--- config.mk ---
export PLATFORM = ihp-sg13g2
export DESIGN_NAME = mkmif_arbiter
export DESIGN_NICKNAME = d
export VERILOG_FILES = /design/src/rtl/mkmif_arbiter.sv
export SDC_FILE = /design/constraint.sdc
export NUM_CORES = 1
export LEC_CHECK = 0
export BUFFER_PORTS_ARGS = -buffer_cell sg13g2_buf_1
export CORE_MARGIN = 35
export CORE_UTILIZATION = 34
export DETAILED_ROUTE_END_ITERATION = 7
export GPL_TIMING_DRIVEN = 0
export PLACE_DENSITY = 0.57
export REMOVE_ABC_BUFFERS = 1
export SKIP_LAST_GASP = 1
export SLEW_MARGIN = 25
export SYNTH_ARGS = -nofsm -noshare
export SYNTH_HDL_FRONTEND = slang
export SYNTH_SLANG_ARGS = --single-unit
--- constraint.sdc ---
create_clock -name clk -period 1.2 [get_ports clk]
set_input_delay 0.12 -clock clk [delete_from_list [all_inputs] [get_ports clk]]
set_output_delay 0.12 -clock clk [all_outputs]
set_load 0.005 [all_outputs]
--- src/rtl/mkmif_arbiter.sv ---
// Two-port round-robin arbiter in front of a single MKM interface core.
// Serialises single-word reads/writes from two requesters into the core
// read_op/write_op/ready/valid handshake and returns ack/err/rdata to the
// port that owns the transaction. A watchdog aborts stuck transactions.
module mkmif_arbiter #(
  parameter int unsigned TIMEOUT_CYCLES = 65535
) (
  input  logic        clk,
  input  logic        reset_n,

  input  logic        req0,
  input  logic        we0,
  input  logic [10:0] addr0,
  input  logic [31:0] wdata0,
  output logic        ack0,
  output logic        err0,
  output logic [31:0] rdata0,

  input  logic        req1,
  input  logic        we1,
  input  logic [10:0] addr1,
  input  logic [31:0] wdata1,
  output logic        ack1,
  output logic        err1,
  output logic [31:0] rdata1,

  output logic        core_read_op,
  output logic        core_write_op,
  output logic [10:0] core_addr,
  output logic [31:0] core_write_data,
  input  logic        core_ready,
  input  logic        core_valid,
  input  logic [31:0] core_read_data,

  output logic        busy,
  output logic        grant
);

  typedef enum logic [2:0] {
    IDLE      = 3'd0,
    ISSUE     = 3'd1,
    WAIT_BUSY = 3'd2,
    WAIT_DONE = 3'd3,
    ACK       = 3'd4
  } state_t;

  // Watchdog limit widened by one bit so count+1 never wraps before compare.
  localparam logic [16:0] TO_LIMIT   = 17'(TIMEOUT_CYCLES);
  localparam logic        TO_ENABLED = (TIMEOUT_CYCLES != 0);

  state_t      state_q, state_d;
  logic        grant_q, grant_d;
  logic        last_grant_q, last_grant_d;
  logic        we_q, we_d;
  logic [10:0] addr_q, addr_d;
  logic [31:0] wdata_q, wdata_d;
  logic        err_q, err_d;
  logic [31:0] rdata0_q, rdata0_d;
  logic [31:0] rdata1_q, rdata1_d;
  logic [15:0] wdog_q, wdog_d;

  logic        sel;
  logic        timeout_hit;

  // Watchdog expires on the cycle whose increment would reach the limit.
  assign timeout_hit = TO_ENABLED && (({1'b0, wdog_q} + 17'd1) == TO_LIMIT);

  // Next-state, arbitration, latching and watchdog logic.
  always_comb begin
    state_d      = state_q;
    grant_d      = grant_q;
    last_grant_d = last_grant_q;
    we_d         = we_q;
    addr_d       = addr_q;
    wdata_d      = wdata_q;
    err_d        = err_q;
    rdata0_d     = rdata0_q;
    rdata1_d     = rdata1_q;
    wdog_d       = wdog_q;
    sel          = 1'b0;

    case (state_q)
      IDLE: begin
        if (core_ready && (req0 || req1)) begin
          // On a tie the port that was not served last wins.
          sel          = (req0 && req1) ? ~last_grant_q : req1;
          grant_d      = sel;
          last_grant_d = sel;
          we_d         = sel ? we1    : we0;
          addr_d       = sel ? addr1  : addr0;
          wdata_d      = sel ? wdata1 : wdata0;
          err_d        = 1'b0;
          state_d      = ISSUE;
        end
      end
      ISSUE: begin
        wdog_d  = 16'd0;
        state_d = WAIT_BUSY;
      end
      WAIT_BUSY: begin
        wdog_d = wdog_q + 16'd1;
        if (timeout_hit) begin
          err_d   = 1'b1;
          state_d = ACK;
          if (!we_q) begin
            if (grant_q) rdata1_d = 32'd0;
            else         rdata0_d = 32'd0;
          end
        end else if (!core_ready) begin
          state_d = WAIT_DONE;
        end
      end
      WAIT_DONE: begin
        wdog_d = wdog_q + 16'd1;
        if (core_ready) begin
          // Normal completion takes precedence over a coincident timeout.
          if (!we_q) begin
            if (grant_q) rdata1_d = core_read_data;
            else         rdata0_d = core_read_data;
            if (!core_valid) err_d = 1'b1;
          end
          state_d = ACK;
        end else if (timeout_hit) begin
          err_d   = 1'b1;
          state_d = ACK;
          if (!we_q) begin
            if (grant_q) rdata1_d = 32'd0;
            else         rdata0_d = 32'd0;
          end
        end
      end
      ACK: begin
        state_d = IDLE;
      end
      default: begin
        state_d = IDLE;
      end
    endcase
  end

  // State and datapath registers; reset returns everything to idle.
  always_ff @(posedge clk or negedge reset_n) begin
    if (!reset_n) begin
      state_q      <= IDLE;
      grant_q      <= 1'b0;
      last_grant_q <= 1'b1;
      we_q         <= 1'b0;
      addr_q       <= 11'd0;
      wdata_q      <= 32'd0;
      err_q        <= 1'b0;
      rdata0_q     <= 32'd0;
      rdata1_q     <= 32'd0;
      wdog_q       <= 16'd0;
    end else begin
      state_q      <= state_d;
      grant_q      <= grant_d;
      last_grant_q <= last_grant_d;
      we_q         <= we_d;
      addr_q       <= addr_d;
      wdata_q      <= wdata_d;
      err_q        <= err_d;
      rdata0_q     <= rdata0_d;
      rdata1_q     <= rdata1_d;
      wdog_q       <= wdog_d;
    end
  end

  assign busy            = (state_q != IDLE);
  assign grant           = grant_q;
  assign core_read_op    = (state_q == ISSUE) && !we_q;
  assign core_write_op   = (state_q == ISSUE) &&  we_q;
  assign core_addr       = addr_q;
  assign core_write_data = wdata_q;
  assign ack0            = (state_q == ACK) && !grant_q;
  assign ack1            = (state_q == ACK) &&  grant_q;
  assign err0            = ack0 && err_q;
  assign err1            = ack1 && err_q;
  assign rdata0          = rdata0_q;
  assign rdata1          = rdata1_q;

endmodule

==> results by group, run 1 <==
STA
  • Pins over their fanout limit: 1
  • RSZ-0062 raised after global routing: yes
  • Final Cycle Share: 1.06
  • Max-slew headroom at the worst pin: 0.903
  • Final setup margin: -0.0735 ns
  • Clock skew: 0.00878 ns
  • Pins Over Slew Limit: 0
  • Fin crit period: 1.27 ns
  • Worst-Margin Slew: 0.244 ns
  • Final Hold Fails: 0
  • # setup viols final: 54
  • Fmax: 785 MHz
  • Final setup TNS: -1.49 ns

Critical path
  • R2r setup slk: -0.07 ns
  • Largest stage delay, worst path: 0.21 ns
  • Crit. End Element: flip-flop
  • Buf+Inv Stages, Crit Path: 5
  • Worst Setup Path Type: flip-flop to flip-flop
  • CP delay by family, top: buffers and inverters
  • Cell mode on critical path: buf_16
  • Worst-path fanout max: 5
  • Worst endpoint required time: 1.44 ns
  • CP Launch Type: flip-flop
  • Worst EP arrival: 1.51 ns
  • Crit-path cells: buf_2, and2_2, nand4_1, buf_4, buf_16, buf_16, buf_8, o21ai_1, a21oi_2
  • CP max stage cell: dfrbpq_2

Finish
  • Fill cells: 1,752
  • Post-Layout Cell Count: 1,019
  • P&R area growth vs syn: 52.1%
  • Layout cell share with drive strength beyond 1: 0.196
  • # nets final: 1,145
  • Ant diodes: 0

Yosys
  • Post-synth top area share: 0.553
  • Synth top area cells: dfrbpq_1 (55%), mux2_1 (14%), o21ai_1 (7.1%), a21oi_1 (5.9%), nand3_1 (5.7%)
  • Top FF cell, synth: dfrbpq_1
  • Synthesized area: 11,500 sq um
  • Commonest cells post-synth: dfrbpq_1 (130), mux2_1 (91), o21ai_1 (90)
  • Sequential area share after synthesis: 0.553
  • Cell taking the most area after synthesis: dfrbpq_1
  • Synthesized netlist cell count: 599
  • Ys Warns: 1
  • Syn avg cell area: 19.2 sq um
  • Most frequent cell after synthesis: dfrbpq_1
  • Library cells used by synthesis: 29
  • #FFs+latches synth: 130

Route
  • Initial DRC Count: 313
  • Metal4 wire len: 593 um
  • Vias per std cell: 6.06
  • Routed length per placed instance: 36.3 um
  • Post-route ant nets: 0
  • Drt drc: 0
  • WL final: 37.0 mm
  • Metal3 wirelength from detailed routing: 20.4 mm
  • Metal2 WL: 15.9 mm
  • Initial DRT Pass Iterations: 4
  • DR vias: 6,177

Clock network
  • Depth of the CTS H-tree: 5
  • CTS tree: done
  • Clock Pin Slew Worst Setup and Hold Paths: 0.02 ns
  • CTS Buf Count: 49
  • Worst skew pair latency: 0.37 ns
  • Root Driver: buf_8
  • Longest Clk Path Bufs: 3
  • Clk sinks: 130

Power and ir drop
  • PwrDens: 1110 nW/um^2
  • Worst vdd ir: 0.0119 V
  • Tot Pwr: 0.0194 W
  • Pleak: 1110 nW

Placement
  • Final HPWL DP: 28.3 mm
  • Worst slack, placed: -1.19 ns
  • I/O Buffers: 240
  • Final RePlAce weighted congestion: 0.631
  • Placed cell count: 886

Run
  • Max-Cap Viols: 0

Floorplan
  • DIE AREA: 64,600 sq um
  • Die Span Y: 254 um
  • Site row count: 47
  • Tap Cells: 0
  • IO Count: 241
  • Initial Util: 0.353
  • Die width: 254 um
  • Core area: 32,700 sq um

GRT
  • Total GRT Usage: 0.0718
  • Initial antenna violation count: 0
  • Grt ovf: 0
  • Pin count of the biggest net entering global routing: 17
  • Vias in the first global route: 6,544
  • First-pass GRT wire length: 51.7 mm

Status
  • Status: finished with violations
  • Failing checks: fanout limit, setup timing

Hold path
  • HP Class: primary input to flip-flop
layer usage:
| layer | vias up | global-route usage | share of wire |
|---|---|---|---|
| Metal5 | - | 0 | 0 |
| Metal4 | 0 | 0.000719 | 0.016 |
| Metal3 | 100 | 0.143 | 0.55 |
| Metal2 | 2943 | 0.142 | 0.43 |
| Metal1 | 3134 | - | - |
cell type report:
cell class / count / area (sq um) / share of cell area
clock inverter: 2 / 10.9 / 0.000621
inverter: 9 / 54.4 / 0.00311
timing repair buffer: 429 / 4770 / 0.272
clock buffer: 49 / 1500 / 0.0859
multi-input combinational: 400 / 4790 / 0.274
sequential: 130 / 6390 / 0.365
path summary, 6_finish.rpt:
check,from,end,cells after the start
max in group asynchronous,reset_n,core_write_data[13],4
setup / recovery,state_q[1],rdata0[27],9
setup reg to reg,state_q[1],rdata0[27],9
hold reg to reg,rdata0[26],rdata0[26],2
min in group asynchronous,reset_n,rdata0[0],2
hold / removal,wdata0[23],core_write_data[23],3
sequential cells by signal, summed over array words and instances, names as in the netlist:
signal and flops:
core_addr 11, core_write_data 32, err_q 1, grant 1
last_grant_q 1, rdata0 32, rdata1 32, state_q 3
wdog_q 16, we_q 1
timing repair:
action	in CTS	in global routing
pin swaps	34	13
gates resized for setup	166	90
setup buffers	34	24
setup endpoints to repair	135	118
hold buffers	32	0
endpoints found under the hold margin	64	0
cloned	0	0
cell usage in the layout (no fill, tap or decap), drive strengths merged, types with 2 or more instances in the layout:
cell type    instances
o21ai               90
a21o                 2
nand3               73
nor3                 5
nor2b                3
dlygate4sd3         32
inv                 11
and2                 6
nand3b               2
or4                  6
nor2                11
and4                 3
buf                446
a21oi               75
nand2                9
and3                 2
dfrbpq             130
nand2b               4
mux2                91
nor4                 4
or2                  2
nand4                8
kinds of logic after synthesis:
| logic type | count (synthesis) | synth area share |
|---|---|---|
| compound gates | 169 | 0.134 |
| xor+xnor | 1 | 0.00126 |
| buf+inv | 69 | 0.0520 |
| flops | 130 | 0.553 |
| mux | 91 | 0.143 |
| simple gates | 139 | 0.116 |
power breakdown:
group	total [W]	internal, W	switching (W)
Sequential	0.00877	0.00816	0.000606
Clock	0.00558	0.00395	0.00163
Combinational	0.00510	0.00254	0.00256
Total	0.0194	0.0146	0.00480
worst reg2reg max path, delay by kind of cell (launching register included):
kind            cells  stage delay, ns
buf+inv             5            0.48
flops               1            0.21
compound gates      2            0.24
simple gates        2            0.24
metrics by stage:
step / util / area (sq um) / hold slack, ns
global route: 0.536 / 17500 / 0.000611
global placement: 0.389 / 12700 / 0.293
finish: 0.536 / 17500 / 0.0302
detailed placement: 0.413 / 13500 / 0.296
floorplan: - / 11000 / 0.217
CTS: 0.514 / 16800 / 0.00921
No activity file was read; power rests on OpenSTA's default activity.
==> inputs of run 2 (changes only) <==
- BUFFER_PORTS_ARGS: -buffer_cell sg13g2_buf_1 -> -buffer_cell sg13g2_buf_2
==> run 2 against run 1 <==
Net effect: the flow still finishes with violations (fanout limit, setup timing); critical endpoint is now rdata1[10]; power increased by 2.9%; final cell count increased by 2.5%; first-iteration DRC count increased by 8.9%; worst setup slack got worse by 0.047 ns.
==> results by group, run 2 (synthesis results as in run 1) <==
Finish
  • Final Core Density: 0.554
  • Post-route cell area: 18,100 sq um
  • Ant diodes: 0
  • # nets final: 1,170
  • Commonest non-fill, non-tap cell in the layout: buf_2
  • Layout cell share with drive strength beyond 1: 0.436
  • Most frequent cells in the layout: buf_2 (257), dfrbpq_1 (116), buf_1 (100)
  • P&R area growth vs syn: 57.0%

STA
  • Final Hold Fails: 0
  • Final setup margin: -0.120 ns
  • Worst-Margin Slew: 0.247 ns
  • Fmax: 758 MHz
  • Pins Over Slew Limit: 0
  • Final Cycle Share: 1.10
  • Fin crit period: 1.32 ns
  • Clock skew: 0.00468 ns
  • # setup viols final: 67
  • Max-slew headroom at the worst pin: 0.901
  • Pins over their fanout limit: 1
  • Final setup TNS: -4.95 ns
  • RSZ-0062 raised after global routing: yes

Floorplan
  • Die Span Y: 254 um
  • DIE AREA: 64,600 sq um
  • Tap Cells: 0
  • Die width: 254 um
  • Core area: 32,700 sq um
  • Initial Util: 0.353
  • Site row count: 47
  • IO Count: 241

Critical path
  • CP Launch Point: wdog_q[11]
  • Critical path endpoint: rdata1[10]
  • Worst reg2reg endpoint: rdata1[10]
  • Number of cells on the worst reg-to-reg path: 7
  • Worst Setup Path Type: flip-flop to flip-flop
  • Worst EP arrival: 1.56 ns
  • CP Launch Type: flip-flop
  • Crit. End Element: flip-flop
  • R2r setup slk: -0.12 ns
  • Worst-path fanout max: 8
  • Reg-to-Reg Start: wdog_q[11]
  • Worst endpoint required time: 1.44 ns

Power and ir drop
  • Combinational cell fraction of total power: 0.284
  • Pleak: 1100 nW
  • Sw frac: 0.245
  • Register share of total power: 0.438
  • Clock power frac: 0.278
  • Psw: 0.00489 W
  • Internal power: 0.0151 W
  • Worst vdd ir: 0.0180 V
  • PwrDens: 1110 nW/um^2

GRT
  • Vias in the first global route: 6,682
  • Initial antenna violation count: 0
  • Pin count of the biggest net entering global routing: 17
  • First-pass GRT wire length: 53.1 mm
  • Grt ovf: 0
  • Total GRT Usage: 0.0739

Clock network
  • CTS Buf Count: 49
  • CTS tree: done
  • Worst skew pair latency: 0.37 ns
  • Clk sinks: 130
  • Clock Pin Slew Worst Setup and Hold Paths: 0.03 ns
  • Longest Clk Path Bufs: 3
  • Root Driver: buf_8
  • Depth of the CTS H-tree: 5

Hold path
  • HP Class: primary input to flip-flop

Route
  • Initial DRC Count: 341
  • Metal3 wirelength from detailed routing: 20.9 mm
  • Drt drc: 0
  • DR vias: 6,285
  • Routed length per placed instance: 36.6 um
  • Post-route ant nets: 0
  • Metal4 wire len: 553 um
  • Metal2 WL: 16.7 mm
  • WL final: 38.2 mm
  • Vias per std cell: 6.02
  • Initial DRT Pass Iterations: 4

Status
  • Failing checks: fanout limit, setup timing
  • Status: finished with violations

Placement
  • Final HPWL DP: 29.1 mm
  • Final RePlAce weighted congestion: 0.633
  • Area after DPL: 13,900 sq um
  • I/O Buffers: 240

Run
  • Max-Cap Viols: 0
run 2: critical path, cell delays in order (launching register included):
cell	delay, ns
dfrbpq_2	0.20
nand4_1	0.15
or4_2	0.26
buf_1	0.09
nor4_2	0.16
buf_2	0.19
buf_8	0.12
a21oi_2	0.03
run 2: final cells by class:
type                       count  area, sq um
multi-input combinational    400         4880
inverter                       9         54.4
clock inverter                 2         10.9
fill                        1708        14600
sequential                   130         6390
clock buffer                  49         1500
timing repair buffer         454         5240
run 2: how the worst min path moves through the flow:
stage                     startpoint                   to  slack (ns)  depth (start not counted)
final                     wdata0[24]  core_write_data[24]        0.03                          3
after global routing       wdata0[3]   core_write_data[3]       0.004                          3
after CTS                 wdata0[24]  core_write_data[24]       0.007                          3
after detailed placement   rdata1[3]            rdata1[3]        0.30                          2
after global placement    rdata0[18]           rdata0[18]        0.29                          2
after floorplan              reset_n         core_addr[0]        0.22                          0
run 2: power by group through the flow:
stage,sequential [W],combinational [W],clock [W]
after floorplan,0.00884,0.00193,0
after global placement,0.00949,0.00464,0
after detailed placement,0.00874,0.00455,0
after CTS,0.00878,0.00539,0.00561
after global routing,0.00891,0.00615,0.00583
final,0.00877,0.00567,0.00557
run 2: what timing repair did:
item / CTS / global route
setup endpoints to repair: 134 / 125
pin swaps: 26 / 26
resized for setup: 177 / 87
hold endpoints to repair: 64 / 0
hold buffers: 32 / 0
setup buffers: 57 / 40
run 2: routing by layer:
metal,GRT usage,up-vias
Metal4,0,2
Metal2,0.147,2984
Metal1,-,3177
Metal5,0,-
Metal3,0.148,122
run 2: through the flow:
step,worst slack (ns),instances,hold WS (ns),total power (W)
6_report,-0.120,1044,0.0297,0.0200
5_1_grt,-0.171,1044,0.00392,0.0209
4_1_cts,-0.168,1017,0.00654,0.0198
3_5_place_dp,-1.22,883,0.297,0.0133
3_3_place_gp,-3.73,779,0.294,0.0141
2_1_floorplan,-1.89,539,0.217,0.0108
==> inputs of run 3 (changes only) <==
- PLACE_DENSITY: 0.57 -> 0.6
- SKIP_CTS_REPAIR_TIMING: default -> 1
==> run 3 against run 2 <==
Net effect: the flow still finishes with violations (fanout limit, setup timing); flip-flop and latch count is the same; sequential share of layout area grew 0.70 points; global-route usage shrank 0.47 points; critical path type unchanged.
==> results by group, run 3 (synthesis results as in run 1) <==
Status
  • Status: finished with violations
  • Failing checks: fanout limit, setup timing

Critical path
  • Crit. End Element: flip-flop
  • CP max stage cell: or4_2
  • CP Launch Type: flip-flop
  • Worst EP arrival: 1.61 ns
  • Worst endpoint required time: 1.44 ns
  • Crit-path cells: nand4_1, or4_2, nor4_2, buf_8, buf_16, buf_8, a21oi_1
  • Worst Setup Path Type: flip-flop to flip-flop
  • Cell mode on critical path: buf_8
  • Largest stage delay, worst path: 0.30 ns
  • Worst-path fanout max: 8

Placement
  • Final RePlAce weighted congestion: 0.621
  • Placed cell count: 886
  • Final HPWL DP: 28.4 mm
  • I/O Buffers: 240

Power and ir drop
  • Clock power frac: 0.283
  • PwrDens: 1110 nW/um^2
  • Combinational cell fraction of total power: 0.272
  • Worst vdd ir: 0.0187 V
  • Sw frac: 0.241
  • Psw: 0.00474 W
  • Internal power: 0.0150 W
  • Register share of total power: 0.445
  • Pleak: 1110 nW

Route
  • Vias per std cell: 6.09
  • Drt drc: 0
  • Post-route ant nets: 0
  • DR vias: 6,155
  • WL final: 36.5 mm
  • Initial DRT Pass Iterations: 4
  • Routed length per placed instance: 36.1 um
  • Initial DRC Count: 294

GRT
  • First-pass GRT wire length: 49.3 mm
  • Initial antenna violation count: 0
  • Grt ovf: 0
  • Pin count of the biggest net entering global routing: 17
  • Vias in the first global route: 6,296
  • Total GRT Usage: 0.0693

STA
  • Fmax: 728 MHz
  • RSZ-0062 raised after global routing: yes
  • Final setup margin: -0.173 ns
  • Pins Over Slew Limit: 0
  • Final setup TNS: -9.19 ns
  • Clock skew: 0.00649 ns
  • Fin crit period: 1.37 ns
  • # setup viols final: 89
  • Pins over their fanout limit: 1
  • Final Hold Fails: 0
  • Worst-Margin Slew: 0.254 ns
  • Max-slew headroom at the worst pin: 0.899
  • Final Cycle Share: 1.14
  • Worst hold slack: 0.0334 ns

Floorplan
  • Initial Util: 0.353
  • Die width: 254 um
  • Site row count: 47
  • Core area: 32,700 sq um
  • IO Count: 241
  • DIE AREA: 64,600 sq um
  • Die Span Y: 254 um
  • Tap Cells: 0

Finish
  • Commonest non-fill, non-tap cell in the layout: buf_2
  • # nets final: 1,136
  • Most frequent cells in the layout: buf_2 (249), dfrbpq_1 (123), mux2_1 (91)
  • Ant diodes: 0
  • Layout cell share with drive strength beyond 1: 0.384
  • Post-Layout Cell Count: 1,010
  • P&R area growth vs syn: 53.6%

Clock network
  • Longest Clk Path Bufs: 3
  • CTS Buf Count: 49
  • Root Driver: buf_8
  • CTS tree: done
  • Clock Pin Slew Worst Setup and Hold Paths: 0.03 ns
  • Depth of the CTS H-tree: 5
  • Worst skew pair latency: 0.37 ns
  • Clk sinks: 130

Hold path
  • HP Class: primary input to flip-flop

Run
  • Max-Cap Viols: 0
[run 3: layout make-up]
type                       instances  area (sq um)
inverter                           9          50.8
clock inverter                     2          10.9
clock buffer                      49          1500
timing repair buffer             420          5100
multi-input combinational        400          4640
sequential                       130          6380
fill                            1733         15000
[run 3: metrics by stage]
| stage | area, sq um | setup WS (ns) | total power, W | utilization |
|---|---|---|---|---|
| after floorplan | 11000 | -1.89 | 0.0108 | - |
| after global placement | 13100 | -3.73 | 0.0141 | 0.403 |
| after detailed placement | 13900 | -1.27 | 0.0132 | 0.426 |
| after CTS | 15400 | -1.30 | 0.0188 | 0.473 |
| after global routing | 17700 | -0.231 | 0.0205 | 0.542 |
| final | 17700 | -0.173 | 0.0197 | 0.542 |
[run 3: metal layers]
layer / part of all wire / routed length, um / GRT usage / vias up
Metal2: 0.43 / 15500 / 0.131 / 2975
Metal4: 0.013 / 484 / 0 / 0
Metal1: - / - / - / 3100
Metal3: 0.56 / 20500 / 0.144 / 80
Metal5: 0 / 0 / 0 / -
[run 3: power by group through the flow]
| stage | Sequential [W] | Combinational (W) | Clock [W] |
|---|---|---|---|
| after detailed placement | 0.00872 | 0.00452 | 0 |
| after floorplan | 0.00884 | 0.00193 | 0 |
| after CTS | 0.00872 | 0.00450 | 0.00563 |
| after global placement | 0.00951 | 0.00464 | 0 |
| after global routing | 0.00889 | 0.00578 | 0.00585 |
| final | 0.00876 | 0.00535 | 0.00558 |
[run 3: critical path, delay by kind of cell (launching register included)]
family | cells | cell delay (ns)
simple gates | 3 | 0.72
compound gates | 1 | 0.03
flops | 1 | 0.20
buf+inv | 3 | 0.30
[run 3: worst paths after layout]
| kind | cells after the start | startpoint | slack [ns] | to |
|---|---|---|---|---|
| setup / recovery | 7 | wdog_q[14] | -0.17 | rdata0[6] |
| hold / removal | 3 | wdata0[25] | 0.03 | core_write_data[25] |
| setup reg to reg | 7 | wdog_q[14] | -0.17 | rdata0[6] |
| hold reg to reg | 2 | rdata0[7] | 0.29 | rdata0[7] |
| max in group asynchronous | 5 | reset_n | 0.39 | rdata1[18] |
| min in group asynchronous | 3 | reset_n | 0.27 | rdata1[23] |
